Note: the PDK is modified. The flow below ran on ASAP7 with modified .lib files, in which the cells' delays, pin capacitances and power were randomly rescaled. The results are therefore not those of the original ASAP7. The other PDK files (.lef, .gds, wire RC) are unchanged.

## config.mk

```make
export PLATFORM = asap7
export DESIGN_NAME = writeback_unit
export DESIGN_NICKNAME = d
export VERILOG_FILES = /design/src/rtl/writeback_unit.sv
export SDC_FILE = /design/constraint.sdc
export NUM_CORES = 1
export LEC_CHECK = 0
export ABC_AREA = 1
export BC_NLDM_LIB_FILES = /design/modified/asap7sc7p5t_AO_RVT_FF_nldm_211120.lib /design/modified/asap7sc7p5t_INVBUF_RVT_FF_nldm_220122.lib /design/modified/asap7sc7p5t_OA_RVT_FF_nldm_211120.lib /design/modified/asap7sc7p5t_SIMPLE_RVT_FF_nldm_211120.lib /design/modified/asap7sc7p5t_SEQ_RVT_FF_nldm_220123.lib
export BUFFER_PORTS_ARGS = -buffer_cell BUFx4_ASAP7_75t_R
export CORE_MARGIN = 1
export CORE_UTILIZATION = 61
export CORNER = BC
export DETAILED_ROUTE_END_ITERATION = 6
export HOLD_SLACK_MARGIN = 3.0
export PLACE_DENSITY_LB_ADDON = 0.25
export SYNTH_ARGS = -nofsm -noshare
export SYNTH_HDL_FRONTEND = slang
export SYNTH_SLANG_ARGS = --single-unit
```

## constraint.sdc

```tcl
# times in ps, capacitances in fF
create_clock -name clk -period 120 [get_ports clk]
set_input_delay 24 -clock clk [delete_from_list [all_inputs] [get_ports clk]]
set_output_delay 24 -clock clk [all_outputs]
set_load 3 [all_outputs]
```

## src/rtl/writeback_unit.sv

```systemverilog
// Register-file writeback arbiter: ALU results, a 2-entry formatted-load FIFO and a load scoreboard.
// Optional combinational bypass outputs (byp_valid/byp_rd/byp_data) when WB_BYPASS_EN is defined.
module writeback_unit (
  input  logic        clk,
  input  logic        rst,
  input  logic        alu_valid,
  input  logic [4:0]  alu_rd,
  input  logic [31:0] alu_data,
  input  logic        ld_valid,
  output logic        ld_ready,
  input  logic [4:0]  ld_rd,
  input  logic [2:0]  ld_funct3,
  input  logic [1:0]  ld_addr_lo,
  input  logic [31:0] ld_word,
  input  logic        issue_valid,
  input  logic [4:0]  issue_rd,
  input  logic [4:0]  rs1,
  input  logic [4:0]  rs2,
  output logic        stall,
  output logic [4:0]  write_reg,
  output logic [31:0] write_data,
  output logic        RegWrite
`ifdef WB_BYPASS_EN
  ,
  output logic        byp_valid,
  output logic [4:0]  byp_rd,
  output logic [31:0] byp_data
`endif
);

  localparam int unsigned RW = 5;
  localparam int unsigned DW = 32;
  localparam int unsigned NREG = 32;

  typedef struct packed {
    logic [RW-1:0] rd;
    logic [DW-1:0] data;
  } wb_entry_t;

  typedef enum logic [1:0] {
    EMPTY = 2'd0,
    ONE   = 2'd1,
    FULL  = 2'd2
  } occ_e;

  occ_e             state_q, state_d;
  wb_entry_t        ent0_q, ent0_d;
  wb_entry_t        ent1_q, ent1_d;
  logic [NREG-1:0]  busy_q, busy_d;
  logic             wr_en_q, wr_en_d;
  logic [RW-1:0]    wr_reg_q, wr_reg_d;
  logic [DW-1:0]    wr_data_q, wr_data_d;

  logic             ld_accept;
  wb_entry_t        ld_ent;
  logic             sel_valid;
  logic             sel_is_ld;
  wb_entry_t        sel_ent;
  logic             push;
  logic             pop;

  // RV32I load formatting; unlisted funct3 encodings behave as LW
  function automatic logic [DW-1:0] fmt_load(input logic [2:0] f3, input logic [1:0] lo,
                                             input logic [DW-1:0] w);
    logic [7:0]  b;
    logic [15:0] h;
    b = 8'(w >> {lo, 3'b000});
    h = lo[1] ? w[31:16] : w[15:0];
    case (f3)
      3'b000:  fmt_load = {{24{b[7]}}, b};
      3'b001:  fmt_load = {{16{h[15]}}, h};
      3'b100:  fmt_load = {24'h0, b};
      3'b101:  fmt_load = {16'h0, h};
      default: fmt_load = w;
    endcase
  endfunction

  assign ld_ready  = !rst && (state_q != FULL);
  assign ld_accept = ld_valid && ld_ready;
  assign ld_ent    = '{rd: ld_rd, data: fmt_load(ld_funct3, ld_addr_lo, ld_word)};

  assign stall = ((rs1 != '0) && busy_q[rs1]) || ((rs2 != '0) && busy_q[rs2]);

  // Result selection: ALU, then FIFO head, then a load arriving into an empty FIFO
  always_comb begin
    sel_valid = 1'b0;
    sel_is_ld = 1'b0;
    sel_ent   = '0;
    pop       = 1'b0;
    push      = 1'b0;
    if (alu_valid) begin
      sel_valid = 1'b1;
      sel_ent   = '{rd: alu_rd, data: alu_data};
      push      = ld_accept;
    end else if (state_q != EMPTY) begin
      sel_valid = 1'b1;
      sel_is_ld = 1'b1;
      sel_ent   = ent0_q;
      pop       = 1'b1;
      push      = ld_accept;
    end else if (ld_accept) begin
      sel_valid = 1'b1;
      sel_is_ld = 1'b1;
      sel_ent   = ld_ent;
    end
  end

  // Occupancy FSM and FIFO storage; entry 0 is always the head
  always_comb begin
    state_d = state_q;
    ent0_d  = ent0_q;
    ent1_d  = ent1_q;
    unique case (state_q)
      EMPTY: begin
        if (push) begin
          ent0_d  = ld_ent;
          state_d = ONE;
        end
      end
      ONE: begin
        if (push && pop) begin
          ent0_d = ld_ent;
        end else if (push) begin
          ent1_d  = ld_ent;
          state_d = FULL;
        end else if (pop) begin
          state_d = EMPTY;
        end
      end
      FULL: begin
        if (pop) begin
          ent0_d  = ent1_q;
          state_d = ONE;
        end
      end
      default: state_d = EMPTY;
    endcase
  end

  // Scoreboard: a new issue to the same rd overrides the clear from a load write
  always_comb begin
    busy_d = busy_q;
    if (sel_valid && sel_is_ld && (sel_ent.rd != '0)) begin
      busy_d[sel_ent.rd] = 1'b0;
    end
    if (issue_valid && (issue_rd != '0)) begin
      busy_d[issue_rd] = 1'b1;
    end
  end

  always_comb begin
    wr_en_d   = sel_valid && (sel_ent.rd != '0);
    wr_reg_d  = wr_reg_q;
    wr_data_d = wr_data_q;
    if (sel_valid) begin
      wr_reg_d  = sel_ent.rd;
      wr_data_d = sel_ent.data;
    end
  end

  always_ff @(posedge clk) begin
    if (rst) begin
      state_q   <= EMPTY;
      ent0_q    <= '0;
      ent1_q    <= '0;
      busy_q    <= '0;
      wr_en_q   <= 1'b0;
      wr_reg_q  <= '0;
      wr_data_q <= '0;
    end else begin
      state_q   <= state_d;
      ent0_q    <= ent0_d;
      ent1_q    <= ent1_d;
      busy_q    <= busy_d;
      wr_en_q   <= wr_en_d;
      wr_reg_q  <= wr_reg_d;
      wr_data_q <= wr_data_d;
    end
  end

  assign RegWrite   = wr_en_q;
  assign write_reg  = wr_reg_q;
  assign write_data = wr_data_q;

`ifdef WB_BYPASS_EN
  assign byp_valid = sel_valid && (sel_ent.rd != '0);
  assign byp_rd    = sel_ent.rd;
  assign byp_data  = sel_ent.data;
`endif

endmodule

```

## asap7_excerpts/config.mk

```make
# Some lines of asap7/config.mk
# A value set with ?= is a default, which the design's own settings replace.
export DONT_USE_CELLS          = *x1p*_ASAP7* *xp*_ASAP7*
export DONT_USE_CELLS          += SDF* ICG*
export IO_PLACER_H             ?= M4
export IO_PLACER_V             ?= M5
export MIN_ROUTING_LAYER       ?= M2
export MIN_CLK_ROUTING_LAYER   ?= M4
export MAX_ROUTING_LAYER       ?= M7
```

## asap7_excerpts/tech.lef

```lef
# Some lines of asap7/lef/asap7_tech_1x_201209.lef
LAYER M1
  TYPE ROUTING ;
  DIRECTION VERTICAL ;
  PITCH 0.036 ;
  WIDTH 0.018 ;
END M1
LAYER M2
  TYPE ROUTING ;
  DIRECTION HORIZONTAL ;
  WIDTH 0.018 ;
  PITCH 0.045 0.036 ;
END M2
LAYER M3
  TYPE ROUTING ;
  DIRECTION VERTICAL ;
  PITCH 0.036 ;
  WIDTH 0.018 ;
END M3
LAYER M4
  TYPE ROUTING ;
  DIRECTION HORIZONTAL ;
  PITCH 0.048 ;
  WIDTH 0.024 ;
END M4
LAYER M5
  TYPE ROUTING ;
  DIRECTION VERTICAL ;
  PITCH 0.048 ;
  WIDTH 0.024 ;
END M5
LAYER M6
  TYPE ROUTING ;
  DIRECTION HORIZONTAL ;
  PITCH 0.064 ;
  WIDTH 0.032 ;
END M6
LAYER M7
  TYPE ROUTING ;
  DIRECTION VERTICAL ;
  PITCH 0.064 ;
  WIDTH 0.032 ;
  TYPE ROUTING ;
  DIRECTION VERTICAL ;
END M7
# Some lines of asap7/lef/asap7sc7p5t_28_R_1x_220121a.lef
SITE asap7sc7p5t
  CLASS CORE ;
  SIZE 0.054 BY 0.270 ;
END asap7sc7p5t
```

## asap7_excerpts/setRC.tcl

```tcl
# Some lines of asap7/setRC.tcl
# Resistance in kohm and capacitance in fF, per um of wire. Final timing uses extracted values instead.
set_layer_rc -layer M2 -resistance 4.62311E-02 -capacitance 1.84542E-01
set_layer_rc -layer M3 -resistance 3.63251E-02 -capacitance 1.53955E-01
set_layer_rc -layer M4 -resistance 2.03083E-02 -capacitance 1.89434E-01
set_layer_rc -layer M5 -resistance 1.93005E-02 -capacitance 1.71593E-01
set_layer_rc -layer M6 -resistance 1.18619E-02 -capacitance 1.76146E-01
set_layer_rc -layer M7 -resistance 1.25311E-02 -capacitance 1.47030E-01
set_wire_rc -signal -resistance 3.23151E-02 -capacitance 1.73323E-01
set_wire_rc -clock -resistance 5.13971E-02 -capacitance 1.44549E-01
```

## asap7_excerpts/modified/cells.lib

```liberty
/* modified .lib: these are not the original PDK's values */
/* An excerpt, not the whole library; the values are the modified ones that the flow read. Cells:
   for some kinds of gate, the type with the most total area after synthesis (run 1). Some cells of
   the worst setup path after layout (run 1) are included. Some of that path's arcs have their delay
   table, with only the index points near the path's slews and loads. Further tables are examples,
   with their first few index points only. Units and nominal conditions, the same in each file, are
   given once. Everything else is left out. */
/* /design/modified/asap7sc7p5t_AO_RVT_FF_nldm_211120.lib (modified) */
library (asap7sc7p5t_AO_RVT_FF_nldm_211120) {
  delay_model : table_lookup;
  capacitive_load_unit (1,ff);
  leakage_power_unit : "1pW";
  time_unit : "1ps";
  voltage_unit : "1V";
  nom_voltage : 0.77;
  lu_table_template (delay_template_7x7_x1) {
    variable_1 : input_net_transition;
    variable_2 : total_output_net_capacitance;
  }
  cell (AO21x1_ASAP7_75t_R) {
    area : 0.08748;
    leakage_power () {
      value : 109.08;
    }
    pin (Y) {
      direction : output;
      function : "(A1 * A2) + (B)";
      timing () {
        related_pin : "A1";
        timing_sense : positive_unate;
        timing_type : combinational;
        cell_fall (delay_template_7x7_x1) {
          index_1 ("5, 10");
          index_2 ("0.72, 1.44, 2.88");
          values ( \
            "13.1165, 15.1258, 18.6062", \
            "14.4896, 16.4977, 19.9826" \
          );
        }
      }
    }
    pin (A1) {
      direction : input;
      capacitance : 0.440206;
    }
    pin (A2) {
      direction : input;
      capacitance : 0.450263;
    }
    pin (B) {
      direction : input;
      capacitance : 0.450469;
    }
  }
}
/* /design/modified/asap7sc7p5t_INVBUF_RVT_FF_nldm_220122.lib (modified) */
library (asap7sc7p5t_INVBUF_RVT_FF_nldm_211120) {
  lu_table_template (delay_template_7x7_x1) {
    variable_1 : input_net_transition;
    variable_2 : total_output_net_capacitance;
  }
  power_lut_template (power_template_7x7_x1) {
    variable_1 : input_transition_time;
    variable_2 : total_output_net_capacitance;
  }
  cell (BUFx2_ASAP7_75t_R) {
    area : 0.0729;
    leakage_power () {
      value : 218.316;
    }
    pin (Y) {
      direction : output;
      function : "A";
    }
    pin (A) {
      direction : input;
      capacitance : 0.438552;
    }
  }
  cell (BUFx6f_ASAP7_75t_R) {
    area : 0.1458;
    pin (Y) {
      direction : output;
      function : "A";
      timing () {
        related_pin : "A";
        timing_sense : positive_unate;
        timing_type : combinational;
        cell_rise (delay_template_7x7_x1) {
          index_1 ("5, 10");
          index_2 ("2.88, 5.76");
          values ( \
            "5.36621, 6.18158", \
            "6.1225, 6.93374" \
          );
        }
      }
    }
    pin (A) {
      direction : input;
      capacitance : 1.0132;
    }
  }
  cell (INVx1_ASAP7_75t_R) {
    area : 0.04374;
    leakage_power () {
      value : 63.6016;
    }
    pin (Y) {
      direction : output;
      function : "!A";
      timing () {
        related_pin : "A";
        timing_sense : negative_unate;
        timing_type : combinational;
        cell_fall (delay_template_7x7_x1) {
          index_1 ("5, 10");
          index_2 ("0.72, 1.44");
          values ( \
            "2.58146, 3.50833", \
            "3.25074, 4.36519" \
          );
        }
      }
      internal_power () {
        related_pin : "A";
        rise_power (power_template_7x7_x1) {
          index_1 ("5, 10, 20");
          index_2 ("0.72, 1.44");
          values ( \
            "0.184215, 0.189724", \
            "0.177367, 0.180683", \
            "0.179759, 0.181054" \
          );
        }
      }
    }
    pin (A) {
      direction : input;
      capacitance : 0.574321;
    }
  }
  cell (INVx2_ASAP7_75t_R) {
    area : 0.05832;
    pin (Y) {
      direction : output;
      function : "!A";
      timing () {
        related_pin : "A";
        timing_sense : negative_unate;
        timing_type : combinational;
        cell_rise (delay_template_7x7_x1) {
          index_1 ("5, 10, 20");
          index_2 ("1.44, 2.88, 5.76");
          values ( \
            "2.69014, 3.75932, 5.88698", \
            "3.4526, 4.6911, 6.78172", \
            "4.54242, 6.1946, 8.7114" \
          );
        }
      }
    }
    pin (A) {
      direction : input;
      capacitance : 1.10918;
    }
  }
}
/* /design/modified/asap7sc7p5t_OA_RVT_FF_nldm_211120.lib (modified) */
library (asap7sc7p5t_OA_RVT_FF_nldm_211120) {
  lu_table_template (delay_template_7x7_x1) {
    variable_1 : input_net_transition;
    variable_2 : total_output_net_capacitance;
  }
  cell (OAI21x1_ASAP7_75t_R) {
    area : 0.11664;
    leakage_power () {
      value : 136.446;
    }
    pin (Y) {
      direction : output;
      function : "(!A1 * !A2) + (!B)";
      timing () {
        related_pin : "A1";
        timing_sense : negative_unate;
        timing_type : combinational;
        cell_rise (delay_template_7x7_x1) {
          index_1 ("5, 10, 20");
          index_2 ("0.72, 1.44, 2.88");
          values ( \
            "7.01417, 8.77684, 12.1872", \
            "8.39916, 10.1342, 13.555", \
            "10.7105, 12.8565, 16.5209" \
          );
        }
      }
    }
    pin (A1) {
      direction : input;
      capacitance : 0.991368;
    }
    pin (A2) {
      direction : input;
      capacitance : 0.863136;
    }
    pin (B) {
      direction : input;
      capacitance : 1.10311;
    }
  }
}
/* /design/modified/asap7sc7p5t_SIMPLE_RVT_FF_nldm_211120.lib (modified) */
library (asap7sc7p5t_SIMPLE_RVT_FF_nldm_250407) {
  lu_table_template (delay_template_7x7) {
    variable_1 : input_net_transition;
    variable_2 : total_output_net_capacitance;
  }
  power_lut_template (power_template_7x7) {
    variable_1 : input_transition_time;
    variable_2 : total_output_net_capacitance;
  }
  cell (AND3x1_ASAP7_75t_R) {
    area : 0.08748;
    cell_leakage_power : 152.178;
    leakage_power () {
      value : 152.178;
    }
    pin (Y) {
      direction : output;
      function : "(A * B * C)";
      timing () {
        related_pin : "A";
        timing_sense : positive_unate;
        timing_type : combinational;
        cell_rise (delay_template_7x7) {
          index_1 ("5, 10");
          index_2 ("0.72, 1.44, 2.88");
          values ( \
            "8.81892, 10.2522, 12.6997", \
            "9.52199, 10.9473, 13.391" \
          );
        }
      }
    }
    pin (A) {
      direction : input;
      capacitance : 0.496525;
    }
    pin (B) {
      direction : input;
      capacitance : 0.46546;
    }
    pin (C) {
      direction : input;
      capacitance : 0.490517;
    }
  }
  cell (NAND2x1_ASAP7_75t_R) {
    area : 0.08748;
    cell_leakage_power : 200.082;
    leakage_power () {
      value : 200.082;
    }
    pin (Y) {
      direction : output;
      function : "(!A) + (!B)";
      timing () {
        related_pin : "A";
        timing_sense : negative_unate;
        timing_type : combinational;
        cell_rise (delay_template_7x7) {
          index_1 ("5, 10");
          index_2 ("0.72, 1.44");
          values ( \
            "3.72237, 4.68346", \
            "4.50911, 5.47594" \
          );
        }
      }
      internal_power () {
        related_pin : "B";
        rise_power (power_template_7x7) {
          index_1 ("5, 10");
          index_2 ("0.72, 1.44");
          values ( \
            "0.32374, 0.353953", \
            "0.29527, 0.321483" \
          );
        }
      }
    }
    pin (A) {
      direction : input;
      capacitance : 0.873974;
    }
    pin (B) {
      direction : input;
      capacitance : 0.875246;
    }
  }
  cell (NAND3x1_ASAP7_75t_R) {
    area : 0.16038;
    pin (Y) {
      direction : output;
      function : "(!A) + (!B) + (!C)";
      timing () {
        related_pin : "B";
        timing_sense : negative_unate;
        timing_type : combinational;
        cell_fall (delay_template_7x7) {
          index_1 ("5, 10");
          index_2 ("0.72, 1.44");
          values ( \
            "3.10315, 3.80278", \
            "3.54843, 4.32353" \
          );
        }
      }
    }
    pin (A) {
      direction : input;
      capacitance : 1.15075;
    }
    pin (B) {
      direction : input;
      capacitance : 1.11939;
    }
    pin (C) {
      direction : input;
      capacitance : 1.08006;
    }
  }
  cell (NOR2x1_ASAP7_75t_R) {
    area : 0.08748;
    cell_leakage_power : 100.003;
    leakage_power () {
      value : 100.003;
    }
    pin (Y) {
      direction : output;
      function : "(!A * !B)";
      timing () {
        related_pin : "A";
        timing_sense : negative_unate;
        timing_type : combinational;
        cell_rise (delay_template_7x7) {
          index_1 ("5, 10");
          index_2 ("0.72, 1.44");
          values ( \
            "5.07968, 6.49394", \
            "5.9921, 7.4515" \
          );
        }
      }
    }
    pin (A) {
      direction : input;
      capacitance : 0.904235;
    }
    pin (B) {
      direction : input;
      capacitance : 0.916478;
    }
  }
  cell (OR4x1_ASAP7_75t_R) {
    area : 0.10206;
    cell_leakage_power : 137.263;
    leakage_power () {
      value : 137.263;
    }
    pin (Y) {
      direction : output;
      function : "(A) + (B) + (C) + (D)";
      timing () {
        related_pin : "A";
        timing_sense : positive_unate;
        timing_type : combinational;
        cell_rise (delay_template_7x7) {
          index_1 ("5, 10, 20");
          index_2 ("0.72, 1.44");
          values ( \
            "6.64561, 8.01775", \
            "7.59515, 8.96894", \
            "8.90406, 10.3052" \
          );
        }
      }
    }
    pin (A) {
      direction : input;
      capacitance : 0.47299;
    }
    pin (B) {
      direction : input;
      capacitance : 0.441824;
    }
    pin (C) {
      direction : input;
      capacitance : 0.44088;
    }
    pin (D) {
      direction : input;
      capacitance : 0.453919;
    }
  }
  cell (XOR2x2_ASAP7_75t_R) {
    area : 0.16038;
    cell_leakage_power : 209.768;
    leakage_power () {
      value : 209.768;
    }
    pin (Y) {
      direction : output;
      function : "(A * !B) + (!A * B)";
      timing () {
        related_pin : "A";
        timing_sense : non_unate;
        timing_type : combinational;
        cell_rise (delay_template_7x7) {
          index_1 ("5, 10");
          index_2 ("1.44, 2.88");
          values ( \
            "14.7867, 16.4416", \
            "15.7259, 17.3835" \
          );
        }
      }
    }
    pin (A) {
      direction : input;
      capacitance : 1.04562;
    }
    pin (B) {
      direction : input;
      capacitance : 1.13583;
    }
  }
}
/* /design/modified/asap7sc7p5t_SEQ_RVT_FF_nldm_220123.lib (modified) */
library (asap7sc7p5t_SEQ_RVT_FF_nldm_220123) {
  lu_table_template (delay_template_7x7) {
    variable_1 : input_net_transition;
    variable_2 : total_output_net_capacitance;
  }
  power_lut_template (passive_power_template_7x1) {
    variable_1 : input_transition_time;
  }
  cell (DFFHQNx1_ASAP7_75t_R) {
    area : 0.2916;
    leakage_power () {
      value : 414.42;
    }
    pin (QN) {
      direction : output;
      function : "IQN";
      timing () {
        related_pin : "CLK";
        timing_sense : non_unate;
        timing_type : rising_edge;
        cell_fall (delay_template_7x7) {
          index_1 ("5, 10, 20");
          index_2 ("0.72, 1.44, 2.88");
          values ( \
            "15.7883, 17.5366, 20.3671", \
            "16.5355, 18.2854, 21.1166", \
            "17.8659, 19.6162, 22.4444" \
          );
        }
      }
    }
    pin (CLK) {
      direction : input;
      capacitance : 0.50113;
      internal_power () {
        when : "(!D * !QN)";
        fall_power (passive_power_template_7x1) {
          index_1 ("5, 10, 20");
          values ( \
            "0.861327, 0.854374, 0.848186" \
          );
        }
      }
    }
    pin (D) {
      direction : input;
      capacitance : 0.596496;
    }
    ff (IQN,IQNN) {
      clocked_on : "CLK";
      next_state : "!D";
    }
  }
}
```

Results with the modified .lib:
Use of the excerpt's cells after synthesis (run 1)
- cells by type (library cell ; count ; total area (um2)):
    NAND2x1 ; 650 ; 56.862
    DFFHQNx1 ; 145 ; 42.282
    INVx1 ; 417 ; 18.240
    NAND3x1 ; 99 ; 15.878
    AO21x1 ; 92 ; 8.048
    OAI21x1 ; 56 ; 6.532
    INVx2 ; 73 ; 4.257
    BUFx2 ; 58 ; 4.228
    OR4x1 ; 23 ; 2.347
    BUFx6f ; 7 ; 1.021
    NOR2x1 ; 11 ; 0.962
    AND3x1 ; 4 ; 0.350
    XOR2x2 ; 1 ; 0.160
    other types (18) ; 116 ; 13.938
    all cells ; 1752 ; 175.106

Worst setup path after layout (run 1), arc by arc
Extracted parasitics: loads include the wires, and delays are computed at the effective capacitance, not at the whole load.
- kind: flip-flop to output port
- clock arrival at the launching flip-flop: 25.5 ps
- arcs (library cell ; arc ; edges ; input wire delay (ps) ; input slew (ps) ; fanout ; load (fF) ; cell delay (ps) ; output arrival (ps)):
    DFFHQNx1 ; CLK to QN ; rise to fall ; 0.0 ; 5.6 ; 1 ; 1.23 ; 17.1 ; 42.5
    INVx2 ; A to Y ; fall to rise ; 0.1 ; 7.8 ; 3 ; 4.21 ; 4.8 ; 47.4
    NAND2x1 ; B to Y ; rise to fall ; 1.2 ; 9.1 ; 1 ; 0.50 ; 2.6 ; 51.3
    AO21x1 ; A1 to Y ; fall to fall ; 0.0 ; 3.0 ; 1 ; 1.16 ; 13.8 ; 65.1
    NAND3x1 ; B to Y ; fall to rise ; 0.1 ; 8.7 ; 1 ; 1.19 ; 5.6 ; 70.8
    NAND3x1 ; B to Y ; rise to fall ; 0.1 ; 8.0 ; 1 ; 0.65 ; 3.3 ; 74.2
    INVx1 ; A to Y ; fall to rise ; 0.0 ; 3.9 ; 1 ; 0.98 ; 3.0 ; 77.2
    NAND2x1 ; A to Y ; rise to fall ; 0.1 ; 4.2 ; 1 ; 1.01 ; 2.9 ; 80.2
    NAND2x1 ; B to Y ; fall to rise ; 0.1 ; 3.8 ; 1 ; 0.61 ; 2.6 ; 82.9
    INVx1 ; A to Y ; rise to fall ; 0.0 ; 4.0 ; 1 ; 0.88 ; 2.6 ; 85.6
    NAND2x1 ; A to Y ; fall to rise ; 0.0 ; 3.2 ; 1 ; 1.10 ; 3.9 ; 89.6
    BUFx6f ; A to Y ; rise to rise ; 0.1 ; 5.4 ; 1 ; 3.13 ; 5.4 ; 95.0
- data arrival time: 95.4 ps
- required time: 96.0 ps
- setup slack: 0.6 ps

Results with the modified .lib:
==> summary.md, run 1 <==
The flow ran to the end, and the final reports show no timing, DRC or antenna violations. The required arrival time at the worst endpoint is 96 ps. Path category of the worst min-delay check: in2reg. TritonCTS built the clock tree.

Once the floorplan was initialized, standard cells occupied 61.89% of the core. The number of levels in the clock H-tree was 4; the first-pass GRT wire length was 5.648 mm. Cells fill 70.11% of the core in the end. The clock-pin slew of the registers on the worst-case setup and hold paths was 7 ps; the highest ir drop seen on vdd was 12.50 mV.

The run gives 0 as the number of pins exceeding their max-slew limit in the final report. For the first-iteration detailed-routing DRC count, the log shows 171. At the end of routability-driven placement, the weighted congestion stood at 0.5682. The top flip-flop cell by instance count after synthesis is DFFHQNx1_ASAP7_75t_R. The overall power of the completed layout is 5.712 mW, and the average instance area after synthesis is 0.09995 um^2. The count of synthesis-stage warnings from yosys is 1.

The largest net degree at the start of global routing is 51. The root buffer selected by CTS was BUFx4_ASAP7_75t_R. Number of hold buffers added after cts: 0. The DRC violation count after routing is 0. The cell area after synthesis was 175.1 um^2; the height of the chip was 18.94 um. The tools report the worst-case headroom to the max-slew limit as 73.66%. The tools report the maximum clock path buffer count as 2. Global routing consumed, over all layers together, 12.02% of the routing resources.

Count of endpoints failing hold in the final timing report: 0. Setup violations remaining at the end of the flow were counted as 0. Counting every instance in the synthesized netlist gives 1,752. The total core area was 282.9 um^2; the number of nets in the finished design was 1,976. Summed over all cells, the static leakage comes to 331.4 nW.

The post-route minimum period was 119.4 ps; the flop and latch count out of synthesis was 145. Before CTS, the worst setup slack after placement is 2.900 ps. The detail route stage leaves a number of antenna-violating nets equal to 0. The startpoint type of the worst setup path was a flop. Cells with a size suffix above 1 make up 19.05% of the layout. The later pin in the worst-skew pair is clocked with a latency of 27 ps. The number of global-route vias before repair is 11,840, and the cell area power density is 28,790 mW/mm^2. The clock sink count was 145. The run gives 358.8 um^2 as the area enclosed by the die boundary.

The actual slew at the worst max-slew pin was 84.27 ps. The async set-reset flop share out of synthesis is 0%. For the CTS buffer count, the log shows 17. Leaving out fill and tap cells, the most frequent cell in the layout is NAND2x1_ASAP7_75t_R. Pin placement for this block handled 139 I/O pins. The average wire length per cell after detail routing came out at 1.746 um. The placed wire-length estimate after detailed placement was 2.691 mm; the maximum net fanout on the critical path was 3. Setup repair after global routing could not meet its margin everywhere. For the final routed database, the setup TNS stands at 0 ps. The logs give 102.8 um^2 for the area of the multi-input gates and 0 for the max capacitance violation total. The highest attainable clock frequency is 8379 MHz, and the arrival time reported for the critical path endpoint is 95 ps. The total nets after synthesis was 1,851.

The via count normalized by instance count is 6.373. The total number of vias came out at 12,840. The final wirelength was 3.517 mm. Buffers placed on the I/O ports in this run total 138. The initialized floorplan defines 62 standard-cell rows. Hold is met by 12.82 ps.

In the layout the commonest cells are NAND2x1_ASAP7_75t_R (649), INVx1_ASAP7_75t_R (406), DFFHQNx1_ASAP7_75t_R (143). After filler insertion, the fill cell instance count of the layout stands at 1,546. The synthesized netlist contains 31 unique library cells.

The type of the worst setup path is reg2out. The clock arrives with 2.255 ps of skew. The ratio of final minimum period to clock period came out at 99.46%. 0 antenna diodes ended up in the layout. The signed area change from the synthesized netlist to the final layout came out at 13.28%.

Setup slack on the critical path of the routed design comes to 0.6491 ps. For this run the aggregate overflow at the end of global routing stands at 0. The detailed-routing iteration count for the pre-antenna-repair pass is 4.

The kind of end point of the critical path was an output pin. Summing the sequential cell areas from Yosys gives 24.15% of the chip area. Overall die width: 18.94 um. In the final layout, flip-flops and latches occupy 42.31 um^2.
## timing repair
| action | CTS | global route |
|---|---|---|
| setup buffers | 6 | 3 |
| gates resized for setup | 15 | 6 |
| pin swaps | 3 | 10 |
| setup endpoints to repair | 2 | 2 |
| gates cloned | 0 | 1 |
## path summary, 6_finish.rpt
kind	from	cells past startpoint	endpoint	slack, ps
setup reg to reg	state_q[1]	13	busy_q[22]	9
setup / recovery	busy_q[23]	11	stall	0.6
hold reg to reg	ent1_q[0]	2	ent1_q[0]	21
hold / removal	ld_rd[4]	5	ent1_q[36]	13
## synthesized netlist by cell type, types with 8 or more instances
master | number | area [um^2]
OR2x2_ASAP7_75t_R | 26 | 2.274
INVx1_ASAP7_75t_R | 417 | 18.24
BUFx2_ASAP7_75t_R | 58 | 4.228
DFFHQNx1_ASAP7_75t_R | 145 | 42.28
BUFx3_ASAP7_75t_R | 13 | 1.137
NAND3x1_ASAP7_75t_R | 99 | 15.88
NOR2x1_ASAP7_75t_R | 11 | 0.9623
AO21x1_ASAP7_75t_R | 92 | 8.048
NAND2x2_ASAP7_75t_R | 8 | 1.166
NAND2x1_ASAP7_75t_R | 650 | 56.86
AO22x1_ASAP7_75t_R | 12 | 1.575
OR4x1_ASAP7_75t_R | 23 | 2.347
OAI22x1_ASAP7_75t_R | 16 | 2.333
OAI21x1_ASAP7_75t_R | 56 | 6.532
OR5x1_ASAP7_75t_R | 9 | 1.050
INVx2_ASAP7_75t_R | 73 | 4.257
## metal layers
| metal | part of all wire [%] | vias up | track usage [%] | wire (um) |
|---|---|---|---|---|
| M7 | 0 | - | 0 | 0 |
| M6 | 0 | 0 | 0 | 0 |
| M5 | 2.4 | 0 | 2.693 | 86 |
| M4 | 9.9 | 88 | 2.532 | 347 |
| M3 | 51 | 688 | 25.63 | 1783 |
| M2 | 37 | 6721 | 27.29 | 1299 |
| M1 | - | 5338 | - | - |
## cells by family (layout without fill, tap and decap cells)
group                  count (synthesis)  in the layout  synth area share, %
AO/OA/AOI/OAI                        181            181                10.89
XOR/XNOR                               1              1              0.09159
buffers and inverters                576            714                17.16
flip-flops                           145            145                24.15
AND/OR/NAND/NOR                      849            849                47.71
## worst max-delay path, cell delays in order, from the launching register on
cell	delay, ps
DFFHQNx1_ASAP7_75t_R	17
INVx2_ASAP7_75t_R	5
NAND2x1_ASAP7_75t_R	3
AO21x1_ASAP7_75t_R	14
NAND3x1_ASAP7_75t_R	6
NAND3x1_ASAP7_75t_R	3
INVx1_ASAP7_75t_R	3
NAND2x1_ASAP7_75t_R	3
NAND2x1_ASAP7_75t_R	3
INVx1_ASAP7_75t_R	3
NAND2x1_ASAP7_75t_R	4
BUFx6f_ASAP7_75t_R	5
## power by group
group / leakage, nW / switching (mW) / internal (mW) / total (mW)
Clock: 12.1 / 0.844 / 0.843 / 1.69
Sequential: 65.2 / 0.0659 / 2.39 / 2.46
Combinational: 254 / 0.867 / 0.697 / 1.56
Total: 331 / 1.78 / 3.93 / 5.71
## final cells by class
type                       count  area share (%)
multi-input combinational   1031           51.84
clock buffer                  19           1.992
sequential                   145           21.33
inverter                     492           11.53
tap                          124           1.823
clock inverter                13           1.470
timing repair buffer         190           10.02
## metrics by stage
step	std cells	area [um^2]
5_1_grt	2014	198.4
3_5_place_dp	1972	190.1
4_1_cts	2010	197.7
6_report	2014	198.4
2_1_floorplan	1752	175.1
3_3_place_gp	1972	190.1
(Power assumes the default switching activity.)
==> inputs of run 2 (changes only) <==
BUFFER_PORTS_ARGS = -buffer_cell BUFx2_ASAP7_75t_R   (was -buffer_cell BUFx4_ASAP7_75t_R)
CELL_PAD_IN_SITES_DETAIL_PLACEMENT = 1   (was not set)
CELL_PAD_IN_SITES_GLOBAL_PLACEMENT = 2   (was not set)
CORE_UTILIZATION = 37   (was 61)
SKIP_LAST_GASP = 1   (was not set)
Results with the modified .lib:
==> summary.md, run 2 (synthesized netlist as in run 1, its figures left out) <==
The destination of the worst register-to-register timing path is ent0_q[20] (was busy_q[22]). The logs give 95 ps (about the same) for the arrival time reported for the critical path endpoint and 145 (unchanged) for the clock sink count. The CTS buffer count came out at 17 (unchanged).

The number of levels in the clock H-tree was 4 (unchanged); the initial core utilization was 37.34% (was 61.89%). The worst reg2reg path depth came out at 11 (was 13). For the number of pins exceeding their max-slew limit in the final report, the log shows 0 (unchanged). The tools report the utilization after layout as 41.73% (was 70.11%).

The count of input and output buffers is 138 (unchanged). The startpoint of the lowest-slack hold path is ld_rd[3] (was ld_rd[4]). The setup-violating endpoint count in the final report is 0 (unchanged).

For the largest net degree at the start of global routing, the log shows 44 (was 51). The tools report the startpoint type of the worst setup path as a flop (unchanged). For the total number of vias, the log shows 12,650 (was 12,840). Setup repair after global routing could not meet its margin everywhere.

The number of nets in the finished design is 1,978 (was 1,976), and the residual overflow from global routing is 0 (unchanged). Root buffer selected by CTS: BUFx8_ASAP7_75t_R (was BUFx4_ASAP7_75t_R). Path category of the worst min-delay check: in2reg (unchanged). Clock-pin slew of the registers on the worst-case setup and hold paths: 6 ps (was 7 ps). The run gives 0 (unchanged) as the DRC violation count after routing. The highest ir drop seen on vdd came out at 13.60 mV (was 12.50 mV). The via count normalized by instance count was 6.164 (was 6.373). The type of the worst setup path is reg2out (unchanged).

The run gives 0.7166 ps (was 0.6491 ps) as the smallest setup slack after layout. The number of diodes added for antenna fixing is 0 (unchanged), and the number of global-route vias before repair is 12,520 (was 11,840). The clock skew after layout was 3.647 ps (was 2.255 ps); the maximum net fanout on the critical path was 3 (unchanged). The highest metal layer used by the detailed router was M5 (unchanged).

For the worst hold slack across all endpoints, the log shows 11.88 ps (was 12.82 ps). The worst-case setup slack after placement is 4.869 ps (was 2.900 ps), and the highest attainable clock frequency is 8383 MHz (was 8379 MHz). The tools report the required arrival time at the worst endpoint as 96 ps (about the same). Terminating pin of the worst hold path: ent1_q[35] (was ent1_q[36]). The flow ran to the end, and the final reports show no timing, DRC or antenna violations.

The length of routed M3 wiring is 2.113 mm (was 1.783 mm). The static leakage is 324.2 nW (was 331.4 nW), and the latest clock arrival within the worst-skew pair is 27 ps (about the same). The ratio of final minimum period to clock period is 99.40% (was 99.46%), and the number of core rows is 80 (was 62). Number of nets with antenna violations after routing: 0 (unchanged).

The number of top-level pins came out at 139 (unchanged). The post-route M2 wirelength is 1.772 mm (was 1.299 mm). The tools report the count of endpoints failing hold in the final timing report as 0 (unchanged). The signed area change from the synthesized netlist to the final layout came out at 11.73% (was 13.28%). The tools report the kind of end point of the critical path as an output pin (unchanged). For the standard cell area after detailed placement, the log shows 187.3 um^2 (was 190.1 um^2). Placed wire-length estimate after detailed placement: 3.294 mm (was 2.691 mm). The cell area power density was 31,110 mW/mm^2 (was 28,790 mW/mm^2). Startpoint of the most critical register-to-register path: state_q[1] (unchanged). The max capacitance violation total is 0 (unchanged), and the post-route minimum period is 119.3 ps (was 119.4 ps). The average wire length per cell after detail routing works out to 2.028 um (was 1.746 um). The height of the chip is 23.75 um (was 18.94 um), and the final wirelength is 4.161 mm (was 3.517 mm).

The run gives 9 ps (about the same) as the setup slack of the most critical reg-to-reg path. The worst-case headroom to the max-slew limit came out at 68.63% (was 73.66%). The run gives 468.9 um^2 (was 282.9 um^2) as the total core area. The overall die width works out to 23.75 um (was 18.94 um). The detailed-routing iteration count for the pre-antenna-repair pass is 3 (was 4), and the area enclosed by the die boundary is 564.3 um^2 (was 358.8 um^2). The amount of wire on M4 after detailed routing was 167 um (was 347 um); the total non-filler cell area in the finished layout was 195.6 um^2 (was 198.4 um^2). The most frequent standard cell in the layout excluding fill and tap cells was NAND2x1_ASAP7_75t_R (unchanged). Most frequent cells in the layout: NAND2x1_ASAP7_75t_R (650), INVx1_ASAP7_75t_R (405), DFFHQNx1_ASAP7_75t_R (145) (was NAND2x1_ASAP7_75t_R (649), INVx1_ASAP7_75t_R (406), DFFHQNx1_ASAP7_75t_R (143)). The weighted congestion at the end of routability-driven global placement was 0.5694 (was 0.5682); the actual slew at the worst max-slew pin was 100.4 ps (was 84.27 ps).

TritonCTS built the clock tree. For the first-pass GRT wire length, the log shows 6.460 mm (was 5.648 mm). The hold path depth is 5 (unchanged).

The share of post-route cells with drive strength above 1 came out at 19.08% (was 19.05%). The overall power of the completed layout is 6.088 mW (was 5.712 mW). The run gives 2 (unchanged) as the maximum clock path buffer count. The overall fraction of global-route tracks in use is 9.099% (was 12.02%), and the first-iteration detailed-routing DRC count is 128 (was 171).
==> run 2: cell types whose count changed in the layout (fill, tap and decap cells not counted), sizes merged <==
cell     delta
CKINVDC     -7
INV         +2
BUF         +7
==> run 2: how the worst max path moves through the flow <==
stage	slack, ps	from	end
after detailed placement	5	rs2[0]	stall
final	0.7	busy_q[26]	stall
after global placement	6	rs2[0]	stall
after CTS	-3	busy_q[23]	stall
after global routing	-5	busy_q[23]	stall
after floorplan	3	rs1[0]	stall
==> run 2: critical path: stages, from the launching register on <==
cell and delay [ps]:
DFFHQNx1_ASAP7_75t_R 16, INVx1_ASAP7_75t_R 7, NAND2x1_ASAP7_75t_R 3, AO21x1_ASAP7_75t_R 14, NAND2x1_ASAP7_75t_R 4, NAND2x1_ASAP7_75t_R 3, NAND3x1_ASAP7_75t_R 4, NAND2x1_ASAP7_75t_R 3
NAND2x1_ASAP7_75t_R 3, INVx1_ASAP7_75t_R 3, NAND2x1_ASAP7_75t_R 3, BUFx3_ASAP7_75t_R 6
==> run 2: through the flow <==
stage          instances  TNS, ps
2_1_floorplan       1752        0
3_3_place_gp        2013        0
5_1_grt             2052   -4.821
3_5_place_dp        2013        0
4_1_cts             2047   -2.939
6_report            2052        0
==> run 2: routing by layer <==
| layer | GRT usage, % | up-vias |
|---|---|---|
| M1 | - | 5343 |
| M2 | 20.32 | 6845 |
| M3 | 19.78 | 354 |
| M4 | 1.863 | 107 |
| M5 | 1.953 | 0 |
| M6 | 0 | 0 |
| M7 | 0 | - |
==> run 2: layout make-up <==
| class | instances | area (um^2) |
|---|---|---|
| clock buffer | 24 | 6.794 |
| inverter | 492 | 22.86 |
| tap | 160 | 4.666 |
| sequential | 145 | 42.28 |
| timing repair buffer | 192 | 15.53 |
| clock inverter | 8 | 0.6853 |
| multi-input combinational | 1031 | 102.8 |
| fill | 3378 | 273.2 |
==> run 2: what timing repair did <==
item | in CTS | in global routing
resized for setup | 6 | 10
hold buffers | 0 | 0
setup buffers | 2 | 5
endpoints found under the setup margin | 2 | 7
pin swaps | 2 | 3
==> run 2: report_power, final <==
| part | total, mW | switching (mW) | leakage, nW | internal, mW |
|---|---|---|---|---|
| logic | 1.52 | 0.881 | 241 | 0.640 |
| clock network | 2.10 | 0.815 | 18.1 | 1.28 |
| registers | 2.47 | 0.0659 | 65.0 | 2.40 |
| total | 6.09 | 1.76 | 324 | 4.33 |
==> inputs of run 3 (changes only) <==
CTS_BUF_LIST = BUFx8_ASAP7_75t_R   (was not set)
Results with the modified .lib:
==> summary.md, run 3 (synthesized netlist as in run 1, its figures left out) <==
The number of global-route vias before repair is 12,490 (was 12,520). The logs give 6.443 mm (was 6.460 mm) for the first-pass GRT wire length and 80 (unchanged) for the number of core rows. The worst reg2reg path depth came out at 11 (unchanged). The average wire length per cell after detail routing works out to 2.018 um (was 2.028 um). The path category of the worst min-delay check is in2reg (unchanged). The run gives 9.053% (was 9.099%) as the overall fraction of global-route tracks in use. Share of post-route cells with drive strength above 1: 19.39% (was 19.08%).

Most frequent cells in the layout: NAND2x1_ASAP7_75t_R (650), INVx1_ASAP7_75t_R (403), DFFHQNx1_ASAP7_75t_R (145) (was NAND2x1_ASAP7_75t_R (650), INVx1_ASAP7_75t_R (405), DFFHQNx1_ASAP7_75t_R (145)). For the share of total power in the clock network, the log shows 24.5% (was 34.5%). Fraction of power spent switching nets: 31.52% (was 28.93%). The number of pins exceeding their max-slew limit in the final report came out at 0 (unchanged). For the clock sink count, the log shows 145 (unchanged). The area enclosed by the die boundary came out at 564.3 um^2 (unchanged).

Root buffer selected by CTS: BUFx8_ASAP7_75t_R (unchanged). TritonCTS built the clock tree. The hold path depth was 5 (unchanged). The height of the chip was 23.75 um (unchanged). The final wirelength was 4.154 mm (was 4.161 mm).

The via count normalized by instance count came out at 6.140 (was 6.164). Total core area: 468.9 um^2 (unchanged). Kind of cell adding the most delay to the critical path: simple AND/OR/NAND/NOR gates (unchanged). The static leakage is 315.5 nW (was 324.2 nW). The most frequent standard cell in the layout excluding fill and tap cells was NAND2x1_ASAP7_75t_R (unchanged). The run gives 1,984 (was 1,978) as the number of nets in the finished design.

The highest attainable clock frequency was 8571 MHz (was 8383 MHz); the number of buffers and inverters on the critical path was 3 (unchanged). The setup-violating endpoint count in the final report was 0 (unchanged); the signed area change from the synthesized netlist to the final layout was 10.08% (was 11.73%). The final instance count without filler cells is 2,058 (was 2,052). The number of levels in the clock H-tree is 4 (unchanged). The logs give 28.8% (was 25.0%) for the combinational cell fraction of total power and 155 (was 128) for the first-iteration detailed-routing DRC count. The residual overflow from global routing is 0 (unchanged), and the count of input and output buffers is 138 (unchanged). The tools report the number of top-level pins as 139 (unchanged). The power share of the sequential group came out at 46.6% (was 40.6%). Cell-by-cell trace of the critical path: INVx2, BUFx3, NAND2x1, AO21x1, NAND3x1, NAND3x1, NAND3x1, NAND2x1, NAND2x1, BUFx3 (was INVx1, NAND2x1, AO21x1, NAND2x1, NAND2x1, NAND3x1, NAND2x1, NAND2x1, INVx1, NAND2x1, BUFx3). Arrival time reported for the critical path endpoint: 93 ps (was 95 ps). The largest net degree at the start of global routing came out at 44 (unchanged).

The initial core utilization was 37.34% (unchanged). The max capacitance violation total was 0 (unchanged); the number of diodes added for antenna fixing was 0 (unchanged). The logs give 0 (unchanged) for the number of nets with antenna violations after routing and 192.8 um^2 (was 195.6 um^2) for the total non-filler cell area in the finished layout. The run gives 41.11% (was 41.73%) as the utilization after layout. The placed wire-length estimate after detailed placement was 3.294 mm (unchanged). The count of endpoints failing hold in the final timing report is 0 (unchanged). The DRC violation count after routing is 0 (unchanged), and the overall die width is 23.75 um (unchanged). The cell area power density came out at 27,340 mW/mm^2 (was 31,110 mW/mm^2). The run gives 187.3 um^2 (unchanged) as the standard cell area after detailed placement. The weighted congestion at the end of routability-driven global placement is 0.5694 (unchanged). The cell with the largest stage delay on the worst path is DFFHQNx1_ASAP7_75t_R (unchanged).

The startpoint type of the worst setup path is a flop (unchanged). The highest ir drop seen on vdd came out at 9.927 mV (was 13.60 mV). The clock-pin slew of the registers on the worst-case setup and hold paths is 10 ps (was 6 ps), and the depth of the critical timing path with buffers and inverters included is 10 (was 11). The kind of end point of the critical path was an output pin (unchanged). The maximum net fanout on the critical path was 3 (unchanged); the maximum single-stage delay on the critical path was 18 ps (was 16 ps). The logs give 5.270 mW (was 6.088 mW) for the overall power of the completed layout and 17 (unchanged) for the CTS buffer count. The cell internal power dissipation was 3.609 mW (was 4.326 mW). Actual slew at the worst max-slew pin: 101.8 ps (was 100.4 ps). The total number of vias is 12,640 (was 12,650). The clock skew after layout came out at 2.002 ps (was 3.647 ps). The run finished with clean final reports. The latest clock arrival within the worst-skew pair was 22 ps (was 27 ps); the cell count after placement was 2,013 (unchanged).

The worst-case headroom to the max-slew limit is 68.18% (was 68.63%), and the detailed-routing iteration count for the pre-antenna-repair pass is 3 (unchanged). Maximum clock path buffer count: 2 (unchanged). For the net switching power, the log shows 1.661 mW (was 1.761 mW). Setup repair after global routing could not meet its margin everywhere. Post-route minimum period: 116.7 ps (was 119.3 ps). The ratio of final minimum period to clock period works out to 97.23% (was 99.40%).

Worst hold slack across all endpoints: 16.19 ps (was 11.88 ps). For the required arrival time at the worst endpoint, the log shows 96 ps (about the same). The type of the worst setup path was reg2out (unchanged).
## run 3: cell count changes in the layout (fill, tap and decap cells not counted), moves of 3 or more
cell / previous run / this run
BUFx16f_ASAP7_75t_R: 16 / 0
BUFx8_ASAP7_75t_R: 1 / 17
INVx2_ASAP7_75t_R: 85 / 92
BUFx3_ASAP7_75t_R: 44 / 49
BUFx6f_ASAP7_75t_R: 15 / 12
## run 3: layout make-up
type	instances	area [um^2]
Inverter	492	22.92
Tap cell	160	4.666
Timing Repair Buffer	198	16.02
Clock buffer	17	2.974
Sequential cell	145	42.28
Fill cell	3393	276.1
Clock inverter	15	1.123
Multi-Input combinational cell	1031	102.8
## run 3: worst reg2reg max path: stages (launching register included)
cell and delay (ps):
DFFHQNx1_ASAP7_75t_R 23, NAND2x2_ASAP7_75t_R 10, NOR2x1_ASAP7_75t_R 12, AO21x1_ASAP7_75t_R 17, INVx1_ASAP7_75t_R 3, NAND2x1_ASAP7_75t_R 5
BUFx3_ASAP7_75t_R 10, NAND2x1_ASAP7_75t_R 16, NAND2x1_ASAP7_75t_R 3, INVx1_ASAP7_75t_R 3, NAND2x1_ASAP7_75t_R 3, INVx1_ASAP7_75t_R 2
## run 3: final timing paths
path / startpoint / endpoint / slack (ps)
worst max-delay path: busy_q[30] / stall / 3
worst min-delay path: ld_rd[2] / ent1_q[34] / 16
worst max register to register: state_q[1] / ent0_q[15] / 6
worst min register to register: ent1_q[3] / ent1_q[3] / 21
## run 3: what timing repair did
item                       in CTS  in global routing
cloned                          0                  0
hold endpoints to repair        0                  0
gates resized for setup         8                  9
pin swaps                       0                 19
setup buffers                   0                 13
hold buffers                    0                  0
setup endpoints to repair       1                  1
## run 3: power by group through the flow
stage | combinational (mW) | sequential, mW | clock (mW)
global route | 1.61 | 2.46 | 1.37
CTS | 1.54 | 2.46 | 1.32
global placement | 1.52 | 2.50 | 0
floorplan | 1.27 | 2.49 | 0
detailed placement | 1.53 | 2.50 | 0
finish | 1.52 | 2.46 | 1.29
## run 3: per-stage QoR
stage               setup TNS [ps]  worst slack [ps]
floorplan                        0             3.268
global placement                 0             6.499
detailed placement               0             4.869
CTS                              0            0.1716
global route                -1.711            -1.711
finish                           0             3.322
## run 3: metal layers
metal / track usage (%) / part of all wire, % / vias to the layer above / wire length (um)
M5: 2.017 / 2.6 / 0 / 109
M4: 1.657 / 3.9 / 104 / 161
M3: 19.70 / 51 / 334 / 2113
M1: - / - / 5355 / -
M2: 20.30 / 43 / 6843 / 1770
M6: 0 / 0 / 0 / 0
M7: 0 / 0 / - / 0
